The PDK used here is IHP SG13G2 with a modified .lib file: the timing, capacitance and power values were changed, while the .lef, .gds and wire RC files are unchanged. All results below are for the modified .lib, and differ from what the original PDK gives.

===== src/rtl/serial_add_ctrl.sv =====
// Purpose: W-bit adder built by time-sharing one 2-bit ripple slice, LSB pair first, carry held in a register.
// Latency: done pulses W/2+1 cycles after the accepting start edge; s/co/ovf update on the final RUN edge.
// Backpressure: start is only honoured in IDLE; busy is high through RUN and DONE and start is dropped then.
//
// Ports: clk, rst_n (async active-low), start/x/y/ci (request + operands, sampled on accept),
//        busy/done (status), s/co (registered result). Optional ovf (signed overflow) is present
//        only when the SERIAL_ADD_OVF_EN macro is defined.

module add2b (
    input  logic [1:0] x_i,
    input  logic [1:0] y_i,
    input  logic       ci_i,
    output logic [1:0] o_o,
    output logic       co_o
);
    logic c1;

    always_comb begin
        o_o[0] = x_i[0] ^ y_i[0] ^ ci_i;
        c1     = (x_i[0] & y_i[0]) | (ci_i & (x_i[0] ^ y_i[0]));
        o_o[1] = x_i[1] ^ y_i[1] ^ c1;
        co_o   = (x_i[1] & y_i[1]) | (c1 & (x_i[1] ^ y_i[1]));
    end
endmodule

module serial_add_ctrl #(
    parameter int W = 8
) (
    input  logic         clk,
    input  logic         rst_n,
    input  logic         start,
    input  logic [W-1:0] x,
    input  logic [W-1:0] y,
    input  logic         ci,
    output logic         busy,
    output logic         done,
    output logic [W-1:0] s,
    output logic         co
`ifdef SERIAL_ADD_OVF_EN
    ,
    output logic         ovf
`endif
);
    localparam int NP = W / 2;
    localparam int CW = (NP > 1) ? $clog2(NP) : 1;
    localparam logic [CW-1:0] LAST = CW'(NP - 1);

    generate
        if ((W < 2) || ((W % 2) != 0)) begin : g_bad_width
            $error("serial_add_ctrl: W must be even and >= 2");
        end
    endgenerate

    typedef enum logic [1:0] {
        S_IDLE = 2'd0,
        S_RUN  = 2'd1,
        S_DONE = 2'd2
    } state_t;

    state_t        state_q;
    logic [W-1:0]  xs_q, ys_q, acc_q, s_q;
    logic          carry_q, co_q, busy_q, done_q;
    logic [CW-1:0] cnt_q;

    logic [W-1:0]  xs_d, ys_d, acc_d;
    logic [1:0]    slice_sum;
    logic          slice_co;

    add2b u_slice (
        .x_i  (xs_q[1:0]),
        .y_i  (ys_q[1:0]),
        .ci_i (carry_q),
        .o_o  (slice_sum),
        .co_o (slice_co)
    );

    // New pair enters at the MSB end so that after NP shifts the LSB pair sits at bit 0.
    always_comb begin
        xs_d  = xs_q >> 2;
        ys_d  = ys_q >> 2;
        acc_d = W'({slice_sum, acc_q} >> 2);
    end

`ifdef SERIAL_ADD_OVF_EN
    logic ovf_q;
    logic ovf_d;

    // On the final pair the shift registers hold the original operand MSBs in bit 1,
    // and the slice's upper sum bit becomes the result MSB.
    always_comb begin
        ovf_d = (xs_q[1] ~^ ys_q[1]) & (slice_sum[1] ^ xs_q[1]);
    end
`endif

    always_ff @(posedge clk or negedge rst_n) begin
        if (!rst_n) begin
            state_q <= S_IDLE;
            xs_q    <= '0;
            ys_q    <= '0;
            acc_q   <= '0;
            s_q     <= '0;
            carry_q <= 1'b0;
            co_q    <= 1'b0;
            busy_q  <= 1'b0;
            done_q  <= 1'b0;
            cnt_q   <= '0;
`ifdef SERIAL_ADD_OVF_EN
            ovf_q   <= 1'b0;
`endif
        end else begin
            case (state_q)
                S_IDLE: begin
                    busy_q <= 1'b0;
                    done_q <= 1'b0;
                    if (start) begin
                        xs_q    <= x;
                        ys_q    <= y;
                        carry_q <= ci;
                        cnt_q   <= '0;
                        busy_q  <= 1'b1;
                        state_q <= S_RUN;
                    end
                end
                S_RUN: begin
                    xs_q    <= xs_d;
                    ys_q    <= ys_d;
                    acc_q   <= acc_d;
                    carry_q <= slice_co;
                    if (cnt_q == LAST) begin
                        // Counter holds here rather than wrapping; it is reloaded on the next accept.
                        s_q     <= acc_d;
                        co_q    <= slice_co;
`ifdef SERIAL_ADD_OVF_EN
                        ovf_q   <= ovf_d;
`endif
                        done_q  <= 1'b1;
                        state_q <= S_DONE;
                    end else begin
                        cnt_q <= cnt_q + 1'b1;
                    end
                end
                S_DONE: begin
                    done_q  <= 1'b0;
                    busy_q  <= 1'b0;
                    state_q <= S_IDLE;
                end
                default: begin
                    busy_q  <= 1'b0;
                    done_q  <= 1'b0;
                    state_q <= S_IDLE;
                end
            endcase
        end
    end

    assign busy = busy_q;
    assign done = done_q;
    assign s    = s_q;
    assign co   = co_q;
`ifdef SERIAL_ADD_OVF_EN
    assign ovf  = ovf_q;
`endif

endmodule


===== config.mk =====
export PLATFORM = ihp-sg13g2
export DESIGN_NAME = serial_add_ctrl
export DESIGN_NICKNAME = d
export VERILOG_FILES = /design/src/rtl/serial_add_ctrl.sv
export SDC_FILE = /design/constraint.sdc
export NUM_CORES = 1
export LEC_CHECK = 0
export BUFFER_PORTS_ARGS = -buffer_cell sg13g2_buf_4
export CAP_MARGIN = 25
export CORE_UTILIZATION = 50
export CTS_CLUSTER_SIZE = 6
export DETAILED_ROUTE_END_ITERATION = 6
export LIB_FILES = /design/modified/sg13g2_stdcell_typ_1p20V_25C.lib
export PLACE_DENSITY = 0.79
export SLEW_MARGIN = 30
export SYNTH_ARGS = -nofsm -noshare
export SYNTH_HDL_FRONTEND = slang
export SYNTH_SLANG_ARGS = --single-unit
export TNS_END_PERCENT = 5

===== constraint.sdc =====
create_clock -name clk -period 2.3 [get_ports clk]
set_clock_uncertainty 0.2 [all_clocks]
set_input_delay 0.345 -clock clk [delete_from_list [all_inputs] [get_ports clk]]
set_output_delay 0.345 -clock clk [all_outputs]
set_load 0.005 [all_outputs]

===== ihp-sg13g2_excerpts/config.mk =====
# Some lines of ihp-sg13g2/config.mk
# A value set with ?= is a default, which the design's own settings replace.
export DONT_USE_CELLS += \
sg13g2_lgcp_1 \
sg13g2_sighold \
sg13g2_slgcp_1 \
sg13g2_dfrbp_2
export IO_PLACER_V ?= Metal2
export IO_PLACER_H ?= Metal3
export MIN_ROUTING_LAYER    ?= Metal2
export MAX_ROUTING_LAYER    ?= Metal5

===== ihp-sg13g2_excerpts/tech.lef =====
# Some lines of ihp-sg13g2/lef/sg13g2_tech.lef
LAYER Metal1
  TYPE ROUTING ;
  DIRECTION HORIZONTAL ;
  PITCH 0.42 ;
  WIDTH 0.16 ;
END Metal1
LAYER Metal2
  TYPE ROUTING ;
  DIRECTION VERTICAL ;
  PITCH 0.48 ;
  WIDTH 0.20 ;
END Metal2
LAYER Metal3
  TYPE ROUTING ;
  DIRECTION HORIZONTAL ;
  PITCH 0.42 ;
  WIDTH 0.20 ;
END Metal3
LAYER Metal4
  TYPE ROUTING ;
  DIRECTION VERTICAL ;
  PITCH 0.48 ;
  WIDTH 0.20 ;
END Metal4
LAYER Metal5
  TYPE ROUTING ;
  DIRECTION HORIZONTAL ;
  PITCH 0.42 ;
  WIDTH 0.20 ;
END Metal5
# Some lines of ihp-sg13g2/lef/sg13g2_stdcell.lef
SITE CoreSite
  CLASS CORE ;
  SIZE 0.48 BY 3.78 ;
END CoreSite

===== ihp-sg13g2_excerpts/setRC.tcl =====
# Some lines of ihp-sg13g2/setRC.tcl
# Resistance in kohm and capacitance in pF, per um of wire. Final timing uses extracted values instead.
set_layer_rc -layer Metal2 -resistance 2.53519E-03 -capacitance 1.69121E-04
set_layer_rc -layer Metal3 -resistance 1.54329E-03 -capacitance 1.82832E-04
set_layer_rc -layer Metal4 -resistance 6.31424E-04 -capacitance 1.66454E-04
set_layer_rc -layer Metal5 -resistance 6.84051E-04 -capacitance 8.57431E-05
set_wire_rc -signal -resistance 2.07259E-03 -capacitance 1.73072E-04
set_wire_rc -clock -resistance 2.48603E-03 -capacitance 1.44812E-04

===== ihp-sg13g2_excerpts/modified/cells.lib =====
/* Modified .lib (not the original IHP SG13G2 values) */
/* An excerpt, not the whole library; the values are the modified ones that the flow read. Cells:
   for some kinds of gate, the type with the most instances after synthesis of the first run. It
   also covers part of the worst setup path after synthesis of the first run. Some of that path's
   arcs have their delay table, with only the index points near the path's slews and loads. Of an
   arc's conditions, only those that set its delay on the path are kept. Further tables are
   examples, with their first few index points only. Other cells, attributes and tables are omitted.
   */
/* /design/modified/sg13g2_stdcell_typ_1p20V_25C.lib (modified) */
library (sg13g2_stdcell_typ_1p20V_25C) {
  delay_model : table_lookup;
  capacitive_load_unit (1,pf);
  leakage_power_unit : "1pW";
  time_unit : "1ns";
  voltage_unit : "1V";
  nom_voltage : 1.2;
  power_lut_template (POWER_7x7ds1) {
    variable_1 : input_transition_time;
    variable_2 : total_output_net_capacitance;
  }
  lu_table_template (TIMING_DELAY_7x7ds1) {
    variable_1 : input_net_transition;
    variable_2 : total_output_net_capacitance;
  }
  power_lut_template (passive_POWER_7x1ds1) {
    variable_1 : input_transition_time;
  }
  cell (sg13g2_a22oi_1) {
    area : 10.8486;
    cell_leakage_power : 61.1006;
    pin (Y) {
      direction : "output";
      function : "!((A1*A2)+(B1*B2))";
      timing () {
        related_pin : "B1";
        timing_sense : negative_unate;
        timing_type : combinational;
        when : "(A1 * !A2)";
        cell_fall (TIMING_DELAY_7x7ds1) {
          index_1 ("0.0966, 0.174, 0.3294");
          index_2 ("0.001, 0.0234, 0.039");
          values ( \
            "0.126243, 0.329364, 0.454812", \
            "0.156654, 0.390631, 0.521934", \
            "0.197789, 0.491024, 0.638504" \
          );
        }
      }
      internal_power () {
        related_pin : "B2";
        rise_power (POWER_7x7ds1) {
          index_1 ("0.0186, 0.0966");
          index_2 ("0.001, 0.0234");
          values ( \
            "0.00202822, 0.00221974", \
            "0.00182066, 0.00204251" \
          );
        }
      }
    }
    pin (A1) {
      direction : "input";
      capacitance : 0.00341397;
    }
    pin (A2) {
      direction : "input";
      capacitance : 0.00340526;
    }
    pin (B1) {
      direction : "input";
      capacitance : 0.00334166;
    }
    pin (B2) {
      direction : "input";
      capacitance : 0.00331693;
    }
  }
  cell (sg13g2_and2_1) {
    area : 9.072;
    cell_leakage_power : 97.7031;
    pin (X) {
      direction : "output";
      function : "(A*B)";
      timing () {
        related_pin : "A";
        timing_sense : positive_unate;
        timing_type : combinational;
        cell_rise (TIMING_DELAY_7x7ds1) {
          index_1 ("0.0186, 0.0966");
          index_2 ("0.001, 0.0234");
          values ( \
            "0.0716013, 0.145889", \
            "0.106366, 0.181705" \
          );
        }
      }
    }
    pin (A) {
      direction : "input";
      capacitance : 0.00368671;
    }
    pin (B) {
      direction : "input";
      capacitance : 0.00367737;
    }
  }
  cell (sg13g2_buf_1) {
    area : 7.2576;
    cell_leakage_power : 47.4363;
    pin (X) {
      direction : "output";
      function : "A";
    }
    pin (A) {
      direction : "input";
      capacitance : 0.00269343;
    }
  }
  cell (sg13g2_buf_2) {
    area : 9.072;
    pin (X) {
      direction : "output";
      function : "A";
      timing () {
        related_pin : "A";
        timing_sense : positive_unate;
        timing_type : combinational;
        cell_rise (TIMING_DELAY_7x7ds1) {
          index_1 ("0.174, 0.3294");
          index_2 ("0.0468, 0.078, 0.1296");
          values ( \
            "0.232323, 0.28574, 0.373568", \
            "0.280255, 0.332801, 0.420118" \
          );
        }
      }
    }
    pin (A) {
      direction : "input";
      capacitance : 0.00311692;
    }
  }
  cell (sg13g2_dfrbpq_1) {
    area : 48.9888;
    cell_leakage_power : 214.417;
    pin (Q) {
      direction : "output";
      function : "IQ";
      timing () {
        related_pin : "CLK";
        timing_sense : non_unate;
        timing_type : rising_edge;
        cell_rise (TIMING_DELAY_7x7ds1) {
          index_1 ("0.0186, 0.0966");
          index_2 ("0.001, 0.0234");
          values ( \
            "0.231342, 0.327903", \
            "0.286947, 0.384359" \
          );
        }
      }
    }
    pin (CLK) {
      direction : "input";
      capacitance : 0.00282507;
      internal_power () {
        rise_power (passive_POWER_7x1ds1) {
          index_1 ("0.0186, 0.0966, 0.174");
          values ( \
            "0.0117096, 0.0113001, 0.0113281" \
          );
        }
      }
    }
    pin (D) {
      direction : "input";
      capacitance : 0.00144801;
    }
    pin (RESET_B) {
      direction : "input";
      capacitance : 0.00518839;
    }
    ff (IQ,IQN) {
      clear : "RESET_B'";
      clocked_on : "CLK";
      next_state : "D";
    }
  }
  cell (sg13g2_inv_1) {
    area : 5.4432;
    cell_leakage_power : 32.7617;
    pin (Y) {
      direction : "output";
      function : "!(A)";
      timing () {
        related_pin : "A";
        timing_sense : negative_unate;
        timing_type : combinational;
        cell_rise (TIMING_DELAY_7x7ds1) {
          index_1 ("0.0186, 0.0966, 0.174");
          index_2 ("0.001, 0.0234");
          values ( \
            "0.0394842, 0.163002", \
            "0.0764801, 0.244568", \
            "0.0949619, 0.309178" \
          );
        }
      }
    }
    pin (A) {
      direction : "input";
      capacitance : 0.00298215;
    }
  }
  cell (sg13g2_mux2_1) {
    area : 18.144;
    cell_leakage_power : 123.169;
    pin (X) {
      direction : "output";
      function : "(!S*A0)+(S*A1)";
      timing () {
        related_pin : "A0";
        timing_sense : positive_unate;
        timing_type : combinational;
        cell_rise (TIMING_DELAY_7x7ds1) {
          index_1 ("0.0186, 0.0966, 0.174");
          index_2 ("0.001, 0.0234, 0.039");
          values ( \
            "0.0894269, 0.169364, 0.21961", \
            "0.129626, 0.209939, 0.260294", \
            "0.156981, 0.238305, 0.288822" \
          );
        }
      }
      internal_power () {
        related_pin : "S";
        rise_power (POWER_7x7ds1) {
          index_1 ("0.0186, 0.0966, 0.174");
          index_2 ("0.001, 0.0234");
          values ( \
            "0.00698911, 0.00728217", \
            "0.00691878, 0.00719698", \
            "0.00689476, 0.00711844" \
          );
        }
      }
    }
    pin (A0) {
      direction : "input";
      capacitance : 0.00342008;
    }
    pin (A1) {
      direction : "input";
      capacitance : 0.00354807;
    }
    pin (S) {
      direction : "input";
      capacitance : 0.00621188;
    }
  }
  cell (sg13g2_nand2_1) {
    area : 7.2576;
    cell_leakage_power : 52.8096;
    pin (Y) {
      direction : "output";
      function : "!(A*B)";
      timing () {
        related_pin : "A";
        timing_sense : negative_unate;
        timing_type : combinational;
        cell_rise (TIMING_DELAY_7x7ds1) {
          index_1 ("0.0186, 0.0966, 0.174");
          index_2 ("0.001, 0.0234, 0.039");
          values ( \
            "0.0279431, 0.106838, 0.160018", \
            "0.0537579, 0.159301, 0.214378", \
            "0.0666405, 0.200869, 0.262524" \
          );
        }
      }
    }
    pin (A) {
      direction : "input";
      capacitance : 0.00328996;
    }
    pin (B) {
      direction : "input";
      capacitance : 0.00339506;
    }
  }
  cell (sg13g2_nor2_1) {
    area : 7.2576;
    cell_leakage_power : 38.1448;
    pin (Y) {
      direction : "output";
      function : "!(A+B)";
    }
    pin (A) {
      direction : "input";
      capacitance : 0.00380085;
    }
    pin (B) {
      direction : "input";
      capacitance : 0.00364882;
    }
  }
  cell (sg13g2_nor2b_2) {
    area : 12.7008;
    pin (Y) {
      direction : "output";
      function : "!(A+!B_N)";
      timing () {
        related_pin : "B_N";
        timing_sense : positive_unate;
        timing_type : combinational;
        cell_rise (TIMING_DELAY_7x7ds1) {
          index_1 ("0.0966, 0.174");
          index_2 ("0.001, 0.0468");
          values ( \
            "0.225007, 0.486605", \
            "0.273732, 0.53686" \
          );
        }
      }
    }
    pin (A) {
      direction : "input";
      capacitance : 0.00708956;
    }
    pin (B_N) {
      direction : "input";
      capacitance : 0.00335059;
    }
  }
  cell (sg13g2_o21ai_1) {
    area : 9.072;
    cell_leakage_power : 63.32;
    pin (Y) {
      direction : "output";
      function : "!((A1+A2)*B1)";
      timing () {
        related_pin : "B1";
        timing_sense : negative_unate;
        timing_type : combinational;
        when : "(!A1 * A2)";
        cell_rise (TIMING_DELAY_7x7ds1) {
          index_1 ("0.0966, 0.174");
          index_2 ("0.001, 0.0234, 0.039");
          values ( \
            "0.0899856, 0.265061, 0.361226", \
            "0.112522, 0.33021, 0.434252" \
          );
        }
      }
    }
    pin (A1) {
      direction : "input";
      capacitance : 0.00451788;
    }
    pin (A2) {
      direction : "input";
      capacitance : 0.0044764;
    }
    pin (B1) {
      direction : "input";
      capacitance : 0.0043009;
    }
  }
  cell (sg13g2_xnor2_1) {
    area : 14.5152;
    cell_leakage_power : 91.5405;
    pin (Y) {
      direction : "output";
      function : "!(A^B)";
      timing () {
        related_pin : "A";
        timing_sense : non_unate;
        timing_type : combinational;
        cell_rise (TIMING_DELAY_7x7ds1) {
          index_1 ("0.0186, 0.0966, 0.174");
          index_2 ("0.001, 0.0234, 0.039");
          values ( \
            "0.0658193, 0.225562, 0.33438", \
            "0.0991447, 0.264485, 0.373744", \
            "0.119847, 0.298104, 0.408306" \
          );
        }
      }
    }
    pin (A) {
      direction : "input";
      capacitance : 0.00624019;
    }
    pin (B) {
      direction : "input";
      capacitance : 0.00564802;
    }
  }
}

# results with the modified .lib
# Yosys cells after proc, flatten, opt, wreduce, memory -nomap -nowiden
# Index checks and enable logic that the tools add are counted.
op_classes:
  add_sub_neg: 1
  n_eq_ne: 5
  n_mux: 16
  bitwise_logic: 10
  reduce_logical: 6
op_table:
  columns: ["op", "n"]
  rows:
  - ["8-bit case mux with 2 select lines", 2]
  - ["8-bit 2-to-1 mux", 2]
  - ["2-bit 2-to-1 mux", 4]
  - ["2-bit case mux with 2 select lines", 2]
  - ["2-bit inequality test, second input constant", 3]
  - ["2-bit AND reduction", 3]
  - ["1-bit bitwise AND", 4]
  - ["1-bit 2-to-1 mux", 4]
  - ["1-bit case mux with 2 select lines", 2]
  - ["1-bit XOR", 4]
  - ["3-bit AND reduction", 1]
  - ["2-bit by 1-bit adder with 2-bit output, second input constant", 1]
  - ["2-bit by 1-bit equality test with 1-bit output, second input constant", 1]
  - ["2-bit equality test, second input constant", 1]
  - ["2-bit zero test", 1]
  - ["1-bit bitwise OR", 2]
  - ["2-bit nonzero test", 1]
word_totals:
  reg_bits: 40
  in_bits: 20
  out_inout_bits: 11
  elab_cells: 48

# Longest topological paths before layout
# Gate-level depths: netlist of the first run.
depth:
  ltp_word: 6
  mapped_depth: 6
  ltp_nobuf: 4

# By module
# From an unflattened synthesis of the first run, not the netlist that was laid out.
unflattened:
  hier_cells: 154
  area_unflattened_um2: 3102.6
by_module_without_submodules:
  columns: ["module", "instances", "cells_each", "area_each_um2", "seq_area_each_um2"]
  rows:
  - ["serial_add_ctrl", 1, 145, 2999.2, 1861.6]
  - ["add2b", 1, 9, 103.4, 0.0]

# Least setup slack after synthesis of the first run
# OpenSTA, ideal clock, no wires.
synth_path:
  path_type: "reg-to-reg"
  from: "register state_q[0]"
  to: "register ys_q[0]"
  setup_ns: 0.225
  arrival_ns: 1.228
  required_time_ns: 1.875
  slack_ns: 0.647
  path_stages_with_launch: 5
  n_path_buf: 1
  path_cell_list: "dfrbpq_1 -> nor2b_2 -> buf_2 -> a22oi_1 -> o21ai_1"
synth_via:
  elab_chain_cells: 3
  elab_cells_between_ends: 6
  cone_classes: "eq/ne: 2; mux: 1; reduce/logical: 3"
synth_rtl:
  columns: ["item", "line", "text"]
  rows:
  - ["from (decl)", "60", "state_t state_q;"]
  - ["from (signal assigned)", "97", "state_q <= S_IDLE;"]
  - ["from (signal assigned)", "121", "state_q <= S_RUN;"]
  - ["from (signal assigned)", "137", "state_q <= S_DONE;"]
  - ["2-bit by 1-bit equality test with 1-bit output / 2-bit zero test (equally long branches)", "111", "case (state_q)"]
  - ["2-bit nonzero test (no line) / 2-bit inequality test (equally long branches)", null, null]
  - ["2-bit AND reduction (no line)", null, null]
  - ["to (signal assigned)", "117", "ys_q <= y;"]
  - ["to (signal assigned)", "126", "ys_q <= ys_d;"]
  - ["to (decl)", "61", "logic [W-1:0] xs_q, ys_q, acc_q, s_q;"]
# Several ways; a longest one is shown, not always the timed one.
# A chain may end at the register's enable or synchronous reset.

# Final worst setup path of the first run
layout_path:
  from: "register state_q[0]"
  to: "register xs_q[5]"
layout_via:
  elab_chain_cells: 3
  elab_cells_between_ends: 6
  cone_classes: "eq/ne: 2; mux: 1; reduce/logical: 3"
layout_rtl:
  columns: ["item", "line", "text"]
  rows:
  - ["2-bit by 1-bit equality test with 1-bit output / 2-bit zero test (equally long branches)", "111", null]
  - ["2-bit nonzero test (no line) / 2-bit inequality test (equally long branches)", null, null]
  - ["2-bit AND reduction (no line)", null, null]
  - ["to (signal assigned)", "125", "xs_q <= xs_d;"]
  - ["to (decl)", "61", null]
# Several ways; a longest one is shown, not always the timed one.

# Cells and area after synthesis of the first run, for the excerpt's cell types
synth_cells_by_type:
  columns: ["lib_cell", "n", "total_area_um2"]
  rows:
  - ["dfrbpq_1", 38, 1861.6]
  - ["a22oi_1", 25, 271.2]
  - ["o21ai_1", 19, 172.4]
  - ["mux2_1", 12, 217.7]
  - ["nand2_1", 11, 79.8]
  - ["nor2_1", 7, 50.8]
  - ["and2_1", 4, 36.3]
  - ["buf_1", 4, 29.0]
  - ["inv_1", 4, 21.8]
  - ["xnor2_1", 3, 43.5]
  - ["nor2b_2", 2, 25.4]
  - ["buf_2", 2, 18.1]
  - ["types not in the excerpt (8)", 15, 168.7]
  - ["all cells", 146, 2996.4]

# Cell delays on the worst setup path before layout of the first run
# OpenSTA, ideal clock, no wires.
synth_launch:
  path_type: "reg-to-reg"
  launch_clock_arrival_ns: 0.0000
synth_path_arcs:
  columns: ["lib_cell", "arc", "edges", "in_slew_ns", "output_load_pF", "arc_delay_ns"]
  rows:
  - ["dfrbpq_1", "CLK to Q", "rise to rise", 0.0000, 0.0209, 0.3036]
  - ["nor2b_2", "B_N to Y", "rise to rise", 0.1383, 0.0243, 0.3849]
  - ["buf_2", "A to X", "rise to rise", 0.2335, 0.0490, 0.2545]
  - ["a22oi_1", "B1 to Y", "rise to fall", 0.1353, 0.0042, 0.1725]
  - ["o21ai_1", "B1 to Y", "fall to rise", 0.1598, 0.0014, 0.1125]
synth_capture:
  arrival_ns: 1.2279
  required_time_ns: 1.8749
  slack_ns: 0.6470

# results with the modified .lib
==> impl_metrics.yaml, run 1 <==
setup_path:
  r2r-end: "xs_q[5]"
  critPathLaunchType: "flip-flop"
  reg2reg_slack_ns: 0.27
  worstPathArrival_ns: 1.88
  r2r-start: "state_q[0]"
  cp-end-kind: "flip-flop"
  critPathMaxFanout: 7
  reg2reg_depth: 4
  critical_path_class: "flip-flop to flip-flop"
  crit_required_ns: 2.15
power_and_ir_drop:
  p_leak_nw: 72.46
  power_density_mw_per_mm2: 702.2
  total_power_mw: 2.547
  ir_drop_v: 0.003888
cts:
  cts.clk_slew.worst_paths_ns: 0.05
  cts_tree: "built"
  postCtsSetupBuffers: 0
  h-tree-depth: 3
  clock_path_buffers: 2
  cts_resized: 0
  cts_buffers: 9
  cts-root-buf: "buf_4"
  clock-sinks: 38
  clk-insertion-delay-late_ns: 0.29
  ctsHoldBuffers: 0
route:
  wl_um: 5296
  postRouteAntennaNets: 0
  drt_iter0_drc: 67
  wirelength_metal2_um: 2664
  metal3_length_um: 2420
  route.vias.total: 1272
  wire_per_inst_um: 26.75
  drt-pass1-iter-count: 4
  drc: 0
  wl_metal4_um: 210
  top_layer: "Metal4"
  avgViaCountPerCell: 6.424
floorplan:
  core_area_mm2: 0.005806
  num_tap_cells: 0
  dieArea_mm2: 0.01264
  initial_core_util_pct: 51.63
  chipWidth_um: 112.4
  num_rows: 20
  ios: 31
  die_y_um: 112.4
cells_and_area:
  layout.nets: 218
  synthToLayoutAreaGrowth_pct: 21.00
  final_common_cell: "buf_4"
  n_fill_cell: 282
  layout-drive-gt1-share_pct: 21.72
  n_antenna_cell: 0
  layout_common_cells: "buf_4, dfrbpq_1, a22oi_1, o21ai_1, buf_1"
flow_run:
  max-cap-violations: 0
place:
  hpwl_um: 3994
  globalplace.congestion: 0.5143
  port_buffers: 30
synthesis:
  post-synth-top-area-fraction_pct: 62.13
  yosysWarnings: 1
  synth_top_area_cell: "dfrbpq_1"
  synthCells: 146
  yosysUniqueCellTypes: 20
  ys_ff_latch: 38
  yosysSeqAreaShare_pct: 62.13
  syn_nets: 166
  synth_area_per_cell_um2: 20.53
  synthesis.area_mm2: 0.002997
  synthTopCellsByArea: "dfrbpq_1, a22oi_1, mux2_1"
sta:
  worst_pin_slew_ns: 0.4464
  fmax_ghz: 0.4931
  fin_crit_sh_pct: 88.16
  drv_fanout: 0
  hold_viol_final: 0
  tns_ns: 0
  rsz0062_at_grt: "false"
  final_max_slew_viol_count: 0
  setup_viol: 0
  slew_headroom_pct: 82.20
  period_minus_slack_ns: 2.028
min_path:
  hold_class: "input port to async pin"
run_status:
  status: "finished, final reports clean"
global_routing:
  grt_pass1_vias: 1319
  antenna_found_initial: 0
  grt_pass1_wl_um: 8539
  grt_overflow: 0
  grt_start_max_net_pins: 9
  grt_usage_pct: 6.315
[registers in the layout, summed over array words and instances, names as in the netlist]
signal / count
xs_q: 8
busy: 1
co: 1
done: 1
ys_q: 8
acc_q: 6
carry_q: 1
cnt_q: 2
state_q: 2
s: 8
[where the power goes]
group	switching [mW]	internal, mW
clock	0.151	0.130
sequential	0.163	1.40
combinational	0.380	0.319
total	0.694	1.85
[cells in the mapped netlist, drive strengths merged]
cell type   n
a21oi       7
a22oi      25
and2        4
buf         8
dfrbpq     38
inv         5
mux2       12
nand2      11
nand2b      1
nor2        7
nor2b       5
o21ai      19
xnor2       3
xor2        1
[worst max-delay path, stage by stage, from the launching register on]
cell	delay, ns
dfrbpq_1	0.35
buf_1	0.25
nor2_1	0.47
a22oi_1	0.29
o21ai_1	0.24
[final cells by class]
| type | count | area, µm² | area share [%] |
|---|---|---|---|
| flip-flops and latches | 38 | 1862 | 51.33 |
| clock buffers | 9 | 130.6 | 3.602 |
| multi-input cells | 95 | 1018 | 28.06 |
| repair buffers | 49 | 573.4 | 15.81 |
| clock inverters | 2 | 10.89 | 0.3001 |
| inverters | 5 | 32.66 | 0.9004 |
[metrics by stage]
stage	setup WS [ns]	cells	utilization [%]	instance area, µm²	hold slack [ns]
finish	0.2722	198	62.47	3627	0.1387
global route	0.1091	198	62.47	3627	0.1158
CTS	0.2975	198	62.47	3627	0.1343
detailed placement	0.2819	187	60.03	3485	0.2435
global placement	0.3565	187	60.03	3485	0.2407
floorplan	0.6470	146	-	2997	0.2238
[worst max-delay path by stage]
stage	start	to	slack [ns]	cells after the start
floorplan	state_q[0]	ys_q[0]	0.65	4
global placement	start	xs_q[2]	0.36	5
detailed placement	start	ys_q[3]	0.28	6
CTS	state_q[0]	xs_q[5]	0.30	4
global route	state_q[0]	xs_q[2]	0.11	4
finish	state_q[0]	xs_q[5]	0.27	4
[metal layers]
layer | vias up | GRT usage [%]
Metal2 | 572 | 16.60
Metal4 | 0 | 0
Metal1 | 660 | -
Metal3 | 40 | 9.535
Metal5 | - | 0
[cell families (layout without fill, tap and decap cells)]
group | after synthesis | in the layout | share of synthesized area, %
compound gates | 51 | 51 | 17.10
xor+xnor | 4 | 4 | 1.938
buf+inv | 13 | 65 | 3.936
flops | 38 | 38 | 62.13
mux | 12 | 12 | 7.266
simple gates | 28 | 28 | 7.630
(Power assumes the default switching activity.)
==> run 2: changes to the inputs <==
Settings changed: REMOVE_ABC_BUFFERS set to 1.
# results with the modified .lib
==> run 2 against run 1 <==
  * Flip-flop and latch count stayed put
  * Worst setup slack worse by 0.012 ns
  * Sequential share of layout area is 0.21 points higher
  * Wire length is 0.59% lower
  * Die area stayed put
  * Sequential power hardly changed
  * Final cell count is 1.0% lower
  * Clock power is 1% lower
  * Global-route usage hardly changed
  * Power hardly changed
  * Hold slack worse by 0.0047 ns
  * First-iteration DRC count is 27% higher
==> impl_metrics.yaml, run 2 (synthesis gave the netlist of run 1 again) <==
cells_and_area:
  final_util_pct: 62.22
  layout.nets: 216
  layout-drive-gt1-share_pct: 21.94
  n_antenna_cell: 0
  layout_common_cells: "buf_4, dfrbpq_1, a22oi_1, o21ai_1, buf_1"
  stdcell_count: 196
  synthToLayoutAreaGrowth_pct: 20.52
  multi_input_area_mm2: 0.001018
  ff_latch_area_mm2: 0.001862
  n_fill_cell: 288
  final_common_cell: "buf_4"
  final_area_mm2: 0.003612
flow_run:
  max-cap-violations: 0
place:
  hpwl_um: 3990
  port_buffers: 30
  dp.cells: 185
  placed_area_mm2: 0.003471
  globalplace.congestion: 0.4963
global_routing:
  grt_overflow: 0
  grt_pass1_vias: 1313
  grt_usage_pct: 6.307
  grt_pass1_wl_um: 8654
  grt_start_max_net_pins: 9
  antenna_found_initial: 0
setup_path:
  worstPathArrival_ns: 1.89
  cp-end-kind: "flip-flop"
  critPathBufInv: 1
  slowest_stage: "nor2_1"
  critPathMaxFanout: 8
  path_cells: "buf_1 -> nor2_1 -> a22oi_1 -> o21ai_1"
  critPathLaunchType: "flip-flop"
  crit_family: "compound AO/OA/AOI/OAI gates"
  critical_path_class: "flip-flop to flip-flop"
  crit_required_ns: 2.15
  max_stage_delay_ns: 0.47
cts:
  clock_path_buffers: 2
  ctsHoldBuffers: 0
  cts.clk_slew.worst_paths_ns: 0.05
  cts_buffers: 9
  clock-sinks: 38
  clk-insertion-delay-late_ns: 0.29
  cts_resized: 0
  cts_tree: "built"
  postCtsSetupBuffers: 0
  cts-root-buf: "buf_4"
  h-tree-depth: 3
route:
  wire_per_inst_um: 26.86
  wl_um: 5265
  avgViaCountPerCell: 6.372
  postRouteAntennaNets: 0
  drc: 0
  route.vias.total: 1249
  drt_iter0_drc: 85
  drt-pass1-iter-count: 4
floorplan:
  core_area_mm2: 0.005806
  initial_core_util_pct: 51.63
  num_rows: 20
  die_y_um: 112.4
  chipWidth_um: 112.4
  num_tap_cells: 0
  dieArea_mm2: 0.01264
  ios: 31
min_path:
  hold_class: "input port to async pin"
sta:
  fin_crit_sh_pct: 88.67
  rsz0062_at_grt: "false"
  worst_pin_slew_ns: 0.4529
  fmax_ghz: 0.4903
  period_minus_slack_ns: 2.039
  hold_viol_final: 0
  slew_headroom_pct: 81.94
  drv_fanout: 0
  setup_viol: 0
  final_max_slew_viol_count: 0
power_and_ir_drop:
  total_power_mw: 2.545
  power_density_mw_per_mm2: 704.5
  ir_drop_v: 0.006484
  p_leak_nw: 72.54
run_status:
  status: "finished, final reports clean"
run 2: changes by cell type in the layout (fill, tap and decap cells not counted):
cell / previous run / this run
buf_1: 19 / 17
run 2: layer usage:
metal	global-route usage (%)	routed length, µm	up-vias
Metal5	0	0	-
Metal4	0	55	0
Metal3	9.477	2298	10
Metal2	16.64	2910	581
Metal1	-	-	658
run 2: path summary, 6_finish.rpt:
| check | from | end | slack (ns) | depth (start not counted) |
|---|---|---|---|---|
| worst max-delay path | state_q[0] | xs_q[2] | 0.26 | 4 |
| worst min-delay path | rst_n | ys_q[6] | 0.13 | 1 |
| worst max register to register | state_q[0] | xs_q[2] | 0.26 | 4 |
| worst min register to register | s[4] | s[4] | 0.26 | 1 |
| max in group asynchronous | rst_n | s[3] | 1.25 | 3 |
| min in group clk | y[6] | ys_q[6] | 0.25 | 3 |
run 2: where the power goes:
group	switching, mW	internal (mW)
logic	0.380	0.318
registers	0.166	1.40
clock network	0.147	0.130
run 2: cell type report:
type	instances	area share, %
Multi-Input combinational cell	95	28.18
Sequential cell	38	51.53
Inverter	5	0.9041
Timing Repair Buffer	47	15.47
Clock buffer	9	3.616
Clock inverter	2	0.3014
run 2: metrics by stage:
stage | hold WS (ns) | setup TNS, ns | setup WS (ns)
4_1_cts | 0.1285 | 0 | 0.3109
3_5_place_dp | 0.2464 | 0 | 0.2354
5_1_grt | 0.1138 | 0 | 0.1040
3_3_place_gp | 0.2422 | 0 | 0.3441
2_1_floorplan | 0.2239 | -2.029 | -0.2530
6_report | 0.1340 | 0 | 0.2605
